--- config.mk ---
export PLATFORM = asap7
export DESIGN_NAME = avg_window_accum
export DESIGN_NICKNAME = d
export VERILOG_FILES = /design/src/rtl/avg_pkg.sv /design/src/rtl/avg_window_accum.sv
export SDC_FILE = /design/constraint.sdc
export NUM_CORES = 1
export LEC_CHECK = 0
export BUFFER_PORTS_ARGS = -buffer_cell BUFx4_ASAP7_75t_R
export CAP_MARGIN = 20
export CORE_ASPECT_RATIO = 1.1
export CORE_MARGIN = 0.75
export CORE_UTILIZATION = 57
export CORNER = TC
export CTS_CLUSTER_DIAMETER = 50
export DETAILED_ROUTE_END_ITERATION = 7
export MAX_ROUTING_LAYER = M5
export PLACE_DENSITY_LB_ADDON = 0.15
export SLEW_MARGIN = 40
export SYNTH_ARGS = -nofsm -noshare
export SYNTH_HDL_FRONTEND = slang
export SYNTH_SLANG_ARGS = --single-unit
--- constraint.sdc ---
# times in ps, capacitances in fF
create_clock -name clk -period 340 [get_ports clk]
set_clock_uncertainty 20 [all_clocks]
set_input_delay 51 -clock clk [delete_from_list [all_inputs] [get_ports clk]]
set_output_delay 51 -clock clk [all_outputs]
set_load 2 [all_outputs]
--- src/rtl/avg_pkg.sv ---
// avg_pkg: shared types, default sizes and the mean helper for avg_window_accum.
//   avg_state_t     : two-state window FSM (ACCUM collects samples, HOLD presents the mean)
//   AVG_DATA_W      : default sample / mean width
//   AVG_WIN_LOG2    : default log2 of the window length
//   avg_shift_mean  : divides a window total by 2**win_log2
// Configuration macro: AVG_WINDOW_ROUND_EN selects round-half-up instead of floor.
package avg_pkg;

    typedef enum logic {
        ACCUM = 1'b0,
        HOLD  = 1'b1
    } avg_state_t;

    localparam int AVG_DATA_W    = 8;
    localparam int AVG_WIN_LOG2  = 2;
    // Working width of the helper; wide enough for any legal DATA_W/WIN_LOG2 total.
    localparam int AVG_MAX_SUM_W = 32;

    function automatic logic [AVG_MAX_SUM_W-1:0] avg_shift_mean(
        input logic [AVG_MAX_SUM_W-1:0] sum,
        input int unsigned              win_log2
    );
        logic [AVG_MAX_SUM_W-1:0] w_total;
        w_total = sum;
`ifdef AVG_WINDOW_ROUND_EN
        // Adding half an LSB of the result before the shift gives round-half-up.
        w_total = sum + (AVG_MAX_SUM_W'(1) << (win_log2 - 1));
`endif
        return w_total >> win_log2;
    endfunction

endpackage

--- src/rtl/avg_window_accum.sv ---
// avg_window_accum: accumulates 2**WIN_LOG2 samples and emits their mean.
// Ports:
//   clk       : clock, rising edge
//   rst       : asynchronous active-high reset
//   in_valid  : upstream sample valid
//   in_ready  : block accepts a sample this cycle (ACCUM and no clear)
//   in_data   : sample
//   clear     : synchronous discard of the partial window (ignored in HOLD)
//   out_valid : windowed mean available
//   out_ready : downstream accepts mean
//   out_data  : windowed mean, stable while out_valid is high
//   fill      : samples accumulated in the current window (0..N-1)
// Configuration macro: AVG_WINDOW_ROUND_EN (round-half-up mean; floor otherwise).
module avg_window_accum
    import avg_pkg::*;
#(
    parameter int DATA_W   = AVG_DATA_W,
    parameter int WIN_LOG2 = AVG_WIN_LOG2
) (
    input  logic                clk,
    input  logic                rst,
    input  logic                in_valid,
    output logic                in_ready,
    input  logic [DATA_W-1:0]   in_data,
    input  logic                clear,
    output logic                out_valid,
    input  logic                out_ready,
    output logic [DATA_W-1:0]   out_data,
    output logic [WIN_LOG2:0]   fill
);

    localparam int SUM_W  = DATA_W + WIN_LOG2;
    localparam int FILL_W = WIN_LOG2 + 1;
    localparam int N      = 1 << WIN_LOG2;

    avg_state_t          r_state;
    avg_state_t          w_state_nxt;
    logic [SUM_W-1:0]    r_sum;
    logic [FILL_W-1:0]   r_fill;
    logic                r_out_valid;
    logic [DATA_W-1:0]   r_out_data;

    logic                w_accept;
    logic                w_last;
    logic [SUM_W-1:0]    w_sum_total;

    assign w_accept    = in_valid && in_ready;
    assign w_last      = (r_fill == FILL_W'(N - 1));
    assign w_sum_total = r_sum + {{WIN_LOG2{1'b0}}, in_data};

    always_ff @(posedge clk or posedge rst) begin
        if (rst) begin
            r_state <= ACCUM;
        end else begin
            r_state <= w_state_nxt;
        end
    end

    always_comb begin
        w_state_nxt = r_state;
        in_ready    = 1'b0;
        unique case (r_state)
            ACCUM: begin
                in_ready = !clear;
                if (in_valid && !clear && w_last) begin
                    w_state_nxt = HOLD;
                end
            end
            HOLD: begin
                if (out_ready) begin
                    w_state_nxt = ACCUM;
                end
            end
            default: w_state_nxt = ACCUM;
        endcase
    end

    always_ff @(posedge clk or posedge rst) begin
        if (rst) begin
            r_sum       <= '0;
            r_fill      <= '0;
            r_out_valid <= 1'b0;
            r_out_data  <= '0;
        end else begin
            unique case (r_state)
                ACCUM: begin
                    if (clear) begin
                        r_sum  <= '0;
                        r_fill <= '0;
                    end else if (w_accept) begin
                        if (w_last) begin
                            // Window complete: the mean uses the total including this sample.
                            r_sum       <= '0;
                            r_fill      <= '0;
                            r_out_valid <= 1'b1;
                            r_out_data  <= DATA_W'(avg_shift_mean(
                                AVG_MAX_SUM_W'(w_sum_total), WIN_LOG2));
                        end else begin
                            r_sum  <= w_sum_total;
                            r_fill <= r_fill + FILL_W'(1);
                        end
                    end
                end
                HOLD: begin
                    if (out_ready) begin
                        r_out_valid <= 1'b0;
                    end
                end
                default: ;
            endcase
        end
    end

    assign out_valid = r_out_valid;
    assign out_data  = r_out_data;
    assign fill      = r_fill;

endmodule

==> impl_metrics.env, run 1 <==
export IMPL_layout_common_cells="BUFx4 (25), INVx1 (24), DFFASRHQNx1 (23), TIEHIx1 (23), AND2x2 (19)"
export IMPL_n_antenna_cell=0
export IMPL_rr_startpoint="r_sum[2]"
export IMPL_drv_slew=0
export IMPL_crit_cells=7
export IMPL_crit_arrival_ps=342
export IMPL_wl_m2_um=145
export IMPL_status="finished clean"
export IMPL_synth_cell_types=34
export IMPL_area_growth_syn_to_layout_pct=24.67
export IMPL_h_tree_depth=1
export IMPL_yosys_warnings=1
export IMPL_layout_commonest_cell="BUFx4"
export IMPL_crit_fanout=5
export IMPL_clock_latency_ps=49
export IMPL_yosysSeqAreaShare_pct=38.31
export IMPL_track_usage_pct=11.11
export IMPL_hold_viol=0
export IMPL_max_stage_delay_ps=92
export IMPL_path_class="flip-flop to flip-flop"
export IMPL_routed_wl_um=405
export IMPL_clockRootBuffer="BUFx2"
export IMPL_wl_m3_um=215
export IMPL_layout_drive_gt1_share_pct=41.36
export IMPL_vias_per_cell=6.179
export IMPL_wire_per_inst_um=1.511
export IMPL_avgSynthCellArea_um2=0.1371
export IMPL_dieArea_um2=61.14
export IMPL_drt_iter0_drc=15
export IMPL_initial_core_util_pct=58.60
export IMPL_synth_seq_cells=23
export IMPL_p_per_area_nw_per_um2=15640
export IMPL_crit_required_ps=358
export IMPL_die_width_um=7.524
export IMPL_postCtsSetupRepairBufs=0
export IMPL_whs_ps=5.881
export IMPL_slew_headroom_pct=63.77
export IMPL_grt_max_degree=14
export IMPL_wl_m4_um=30
export IMPL_clk_pin_slew_worst_paths_ps=41
export IMPL_via_count=1656
export IMPL_drv_cap=0
export IMPL_final_antenna_net_count=0
export IMPL_reg2regPathDepth=7
export IMPL_clkSinkCount=23
export IMPL_vdd_drop_max_mv=3.438
export IMPL_grt_overflow_total=0
export IMPL_critical_path_buf_inv_count=1
export IMPL_crit_end="out_data[4]"
export IMPL_cpMaxStageDelayCell="DFFASRHQNx1"
export IMPL_place_gp_congestion=0.5466
export IMPL_r2r_setup_slack_ps=16
export IMPL_critPathTopFamily="compound AO/OA/AOI/OAI gates"
export IMPL_route_detailed_drc=0
export IMPL_critPathLaunchType="flip-flop"
export IMPL_cts_inserted_buffers=3
export IMPL_die_y_um=8.126
export IMPL_io_buffers=25
export IMPL_worst_pin_slew_ps=115.9
export IMPL_final_setup_viol_count=0
export IMPL_dr_pass1_iters=2
export IMPL_hold_path_class="input pin to async pin"
export IMPL_power_leakage_uw=0.02029
export IMPL_clockBufferDepth=2
export IMPL_fin_crit_ps=324.2
export IMPL_final_nets=234
export IMPL_rsz0062_at_grt="false"
export IMPL_grt_pass1_wl_um=677
export IMPL_grt_pass1_vias=1557
export IMPL_synth_area_um2=22.76
export IMPL_cts_tree="built"
export IMPL_fmax_ghz=3.084
export IMPL_syn_inst=166
export IMPL_period_share_pct=95.36
export IMPL_ioPinCount=26
export IMPL_endpoint_kind="flip-flop"
export IMPL_fin_setup_tns_ps=0
export IMPL_timing_rr_end="out_data[4]"
export IMPL_crit_chain="INVx3, AO22x1, AO32x1, AO221x1, XOR2x2, XNOR2x1, AO21x2"
export IMPL_core_area_um2=38.84
export IMPL_startpoint="r_sum[2]"
export IMPL_dp_hpwl_um=328
export IMPL_fp_row_count=24
[power breakdown]
group / total (uW) / switching, uW / internal, uW
sequential: 139 / 26.4 / 112
clock: 46.4 / 24.9 / 21.5
combinational: 258 / 110 / 148
[how the worst min path moves through the flow]
stage	endpoint	start	cells past startpoint	slack [ps]
6_report	out_data[7]	rst	3	6
5_1_grt	out_data[7]	rst	3	4
4_1_cts	out_data[7]	rst	3	6
3_5_place_dp	out_valid	out_valid	1	40
3_3_place_gp	out_valid	out_valid	1	40
2_1_floorplan	out_valid	out_ready	1	27
[per-layer routing]
layer / global-route usage [%] / vias to the layer above / share of wire, %
M7: - / - / 0
M6: - / 0 / 0
M5: 2.498 / 0 / 3.5
M4: 1.696 / 15 / 7.4
M3: 18.71 / 91 / 53
M2: 18.30 / 918 / 36
M1: - / 632 / -
[state kept, by name, indices dropped and copies added (netlist names)]
signal / cells
r_state: 1
out_valid: 1
out_data: 8
fill: 3
r_sum: 10
[repair_timing]
item                                   CTS  global route
gates resized for setup                  0             0
hold buffers                             2             0
endpoints found under the hold margin    5             0
[tightest hold or removal path: stages]
cell and delay [ps]:
BUFx2 15, BUFx4 24, INVx1 22
[Yosys cell counts]
cell type	count	area, um^2
INVx2	1	0.05832
XOR2x2	5	0.8019
AO21x1	17	1.487
TIEHIx1	1	0.04374
INVx1	24	1.050
XNOR2x2	9	1.443
DFFASRHQNx1	23	8.719
BUFx4f	1	0.1166
XOR2x1	1	0.1750
OA22x2	1	0.1458
NAND2x1	7	0.6124
OAI21x1	7	0.8165
AND2x2	19	1.662
AOI22x1	2	0.2916
NOR3x1	1	0.1604
XNOR2x1	2	0.3499
OR2x2	4	0.3499
AO221x1	2	0.2916
MAJx2	2	0.2624
INVx3	1	0.07290
BUFx3	1	0.08748
AO32x1	3	0.3499
OR3x1	2	0.1750
AO21x2	2	0.2041
AND3x1	5	0.4374
OA211x2	2	0.2333
AOI211x1	1	0.1750
OA21x2	8	0.8165
AO22x1	3	0.3937
AO31x2	1	0.2333
NOR2x1	4	0.3499
BUFx2	1	0.07290
AND4x1	2	0.2041
AND4x2	1	0.1166
[layout make-up]
cell class                 instances  area (um^2)
timing repair buffer              31        3.106
tie                               23        1.006
inverter                          26        1.181
clock buffer                       4       0.4228
tap                               48        1.400
sequential                        23        8.719
multi-input combinational        113        12.54
fill                             189        10.47
[kinds of logic after synthesis]
logic type	share of synthesized area [%]
and+or+nand+nor	17.87
AOI/OAI and AO/OA	23.89
xor gates and xnor gates	12.17
other	0.1922
buffers and inverters	6.406
DFF	38.31
adders and majority gates	1.153
[through the flow]
stage / total power (uW) / setup slack [ps] / util, % / std cells / area (um^2)
6_report: 443.8 / 15.76 / 73.05 / 268 / 28.37
5_1_grt: 461.3 / 8.871 / 73.05 / 268 / 28.37
3_3_place_gp: 393.6 / 27.57 / 70.98 / 260 / 27.57
4_1_cts: 444.5 / 16.68 / 73.05 / 268 / 28.37
2_1_floorplan: 345.6 / 31.61 / - / 188 / 23.72
3_5_place_dp: 399.4 / 21.04 / 71.58 / 262 / 27.80
No activity file was read; power rests on OpenSTA's default activity.
==> run 2, diff against run 1 <==
--- a/config.mk
+++ b/config.mk
@@ -5,6 +5,7 @@
 export SDC_FILE = /design/constraint.sdc
 export NUM_CORES = 1
 export LEC_CHECK = 0
+export ABC_AREA = 1
 export BUFFER_PORTS_ARGS = -buffer_cell BUFx4_ASAP7_75t_R
 export CAP_MARGIN = 20
 export CORE_ASPECT_RATIO = 1.1
==> run 2 against run 1 <==
Critical path depth unchanged. Worst setup slack improved by 37 ps. Via count down 11%. Sequential power shrank 4%. Routed wire length fell by 8.1%. Non-clock buffer count down 3. Area after synthesis down 2.7%. Worst hold slack improved by 1.6 ps. Register-to-register slack improved by 37 ps. Critical path type unchanged. Largest cell class unchanged.
==> impl_metrics.env, run 2 <==
export IMPL_status="finished clean"
export IMPL_drt_iter0_drc=20
export IMPL_hold_path_class="input pin to flip-flop"
export IMPL_pwr_share_comb_pct=56.9
export IMPL_slew_headroom_pct=72.92
export IMPL_fin_setup_tns_ps=0
export IMPL_yosys_warnings=1
export IMPL_layout_drive_gt1_share_pct=30.00
export IMPL_clkSinkCount=23
export IMPL_yosys_top_cells_area="DFFASRHQNx1 (39%), XOR2x2 (8.7%), NOR2x1 (8.3%)"
export IMPL_clockBufferDepth=2
export IMPL_die_y_um=8.037
export IMPL_fp_row_count=23
export IMPL_placedCellCount=261
export IMPL_fmax_ghz=3.478
export IMPL_clockRootBuffer="BUFx2"
export IMPL_fin_crit_ps=287.5
export IMPL_clock_latency_ps=49
export IMPL_gr_usage_m2_pct=16.21
export IMPL_use_m3_pct=20.32
export IMPL_synth_cell_types=28
export IMPL_largest_register="r_sum"
export IMPL_dr_pass1_iters=2
export IMPL_p_per_area_nw_per_um2=15100
export IMPL_p_int_uw=249.6
export IMPL_clk_pin_slew_worst_paths_ps=40
export IMPL_yosysTopAreaCell="DFFASRHQNx1"
export IMPL_synth_area_um2=22.15
export IMPL_final_nets=234
export IMPL_synth_top_flop_cell="DFFASRHQNx1"
export IMPL_route_detailed_drc=0
export IMPL_largest_register_ff_count=10
export IMPL_multi_input_area_um2=11.37
export IMPL_vias_per_cell=5.523
export IMPL_vdd_drop_max_mv=12.74
export IMPL_use_m4_pct=1.637
export IMPL_track_usage_pct=11.03
export IMPL_synth_most_common_cell="INVx1"
export IMPL_period_share_pct=84.57
export IMPL_final_setup_viol_count=0
export IMPL_wire_per_inst_um=1.398
export IMPL_io_buffers=25
export IMPL_grt_pass1_wl_um=668
export IMPL_crit_arrival_ps=298
export IMPL_avgSynthCellArea_um2=0.1310
export IMPL_die_width_um=7.443
export IMPL_area_growth_syn_to_layout_pct=24.09
export IMPL_dp_hpwl_um=314.1
export IMPL_rsz0062_at_grt="false"
export IMPL_layout_common_cells="INVx1 (35), BUFx4 (25), DFFASRHQNx1 (23), TIEHIx1 (23), NOR2x1 (21)"
export IMPL_initial_core_util_pct=60.59
export IMPL_grt_max_degree=19
export IMPL_synth_top_cells_by_count="INVx1 (35), DFFASRHQNx1 (23), NOR2x1 (21), NAND2x1 (15), XOR2x2 (12)"
export IMPL_critPathMostFrequentCell="AOI21x1"
export IMPL_filler_cell_count=193
export IMPL_drv_slew=0
export IMPL_via_count=1469
export IMPL_cts_inserted_buffers=3
export IMPL_power_frac_seq_pct=32.0
export IMPL_grt_overflow_total=0
export IMPL_crit_fanout=4
export IMPL_cpMaxStageDelayCell="DFFASRHQNx1"
export IMPL_ioPinCount=26
export IMPL_n_antenna_cell=0
export IMPL_final_antenna_net_count=0
export IMPL_path_class="flip-flop to flip-flop"
export IMPL_h_tree_depth=1
export IMPL_dieArea_um2=59.82
export IMPL_pwr_share_clk_pct=11.1
export IMPL_endpoint_kind="flip-flop"
export IMPL_final_cells=266
export IMPL_ff_latch_area_um2=8.719
export IMPL_swShare_pct=39.86
export IMPL_cts_tree="built"
export IMPL_top_usage_layer="M3"
export IMPL_critPathLaunchType="flip-flop"
export IMPL_whs_ps=7.525
export IMPL_routed_wl_um=372
export IMPL_worst_pin_slew_ps=86.65
export IMPL_drv_cap=0
export IMPL_synth_top_cell_area_share_pct=39.37
export IMPL_finalWorstSetupSlack_ps=52.48
export IMPL_layout_commonest_cell="INVx1"
export IMPL_max_stage_delay_ps=84
export IMPL_crit_required_ps=350
export IMPL_synth_seq_cells=23
export IMPL_core_area_um2=36.55
export IMPL_async_flop_share_pct=100.0
export IMPL_yosysSeqAreaShare_pct=39.37
export IMPL_p_sw_uw=165.5
export IMPL_grt_pass1_vias=1552
export IMPL_hold_viol=0
export IMPL_syn_inst=169
export IMPL_post_place_ws_ps=56.24
export IMPL_crit_chain="XOR2x2, NOR2x1, AOI21x1, OAI21x1, NAND3x1, NAND2x1, AOI21x1"
export IMPL_power_leakage_uw=0.01869
export IMPL_place_gp_congestion=0.5475
[run 2: changes by cell type after synthesis, moves of 3 or more]
cell,previous run,this run
AND3x1,5,2
AOI21x1,0,10
XOR2x2,5,12
INVx1,24,35
NAND2x1,7,15
OAI22x1,0,3
OA21x2,8,5
OR2x2,4,1
NOR2x1,4,21
AO21x1,17,8
AND2x2,19,5
XNOR2x2,9,1
[run 2: stage by stage]
| stage | area, um^2 | power [uW] | utilization (%) |
|---|---|---|---|
| global placement | 26.70 | 366.7 | 73.04 |
| floorplan | 23.11 | 315.0 | - |
| global route | 27.48 | 433.2 | 75.19 |
| finish | 27.48 | 415.1 | 75.19 |
| CTS | 27.48 | 417.8 | 75.19 |
| detailed placement | 26.99 | 372.4 | 73.83 |
[run 2: path summary, 6_finish.rpt]
kind	startpoint	endpoint	slack (ps)	cells past startpoint
worst min-delay path	out_ready	r_state	8	3
min in group asynchronous	rst	out_valid	10	3
worst max-delay path	r_sum[2]	out_data[7]	52	7
worst min register to register	out_data[4]	out_data[4]	48	3
max in group asynchronous	rst	out_data[3]	211	5
worst max register to register	r_sum[2]	out_data[7]	52	7
[run 2: power by group through the flow]
| stage | clock network, uW | logic (uW) | registers [uW] |
|---|---|---|---|
| after global placement | 0 | 232 | 135 |
| after global routing | 49.3 | 249 | 134 |
| after detailed placement | 0 | 237 | 136 |
| after floorplan | 0 | 182 | 133 |
| final | 46.1 | 236 | 133 |
| after CTS | 46.8 | 238 | 133 |
[run 2: repair_timing]
action	4_1_cts	5_1_grt
endpoints found under the hold margin	6	0
resized for setup	0	0
hold buffers	1	0
setup buffers	0	0
[run 2: metal layers]
layer  vias up  wire length, um  part of all wire [%]
M4          17               23                   6.2
M5           0               10                   2.7
M7           -                0                     0
M2         793              121                    33
M3          60              215                    58
M1         599                -                     -
M6           0                0                     0
[run 2: critical path: cells and delay by family, from the launching register on]
| kind | cells | cell delay [ps] |
|---|---|---|
| xor+xnor | 1 | 49 |
| simple gates | 3 | 55 |
| flops | 1 | 84 |
| compound gates | 3 | 59 |
[run 2: cell families (layout without fill, tap and decap cells)]
family	count (synthesis)	count (layout)	share of synthesized area [%]
simple gates	49	49	20.34
buf+inv	41	70	9.085
compound gates	40	40	20.41
flops	23	23	39.37
xor+xnor	13	13	9.414
fa+ha+maj	2	2	1.185
other cells	1	23	0.1975
[run 2: layout make-up]
class / instances / share of cell area (%)
Tie cell: 23 / 3.660
Inverter: 38 / 6.207
Timing Repair Buffer: 28 / 10.61
Sequential cell: 23 / 31.72
Clock buffer: 4 / 1.538
Multi-Input combinational cell: 104 / 41.38
Tap cell: 46 / 4.881
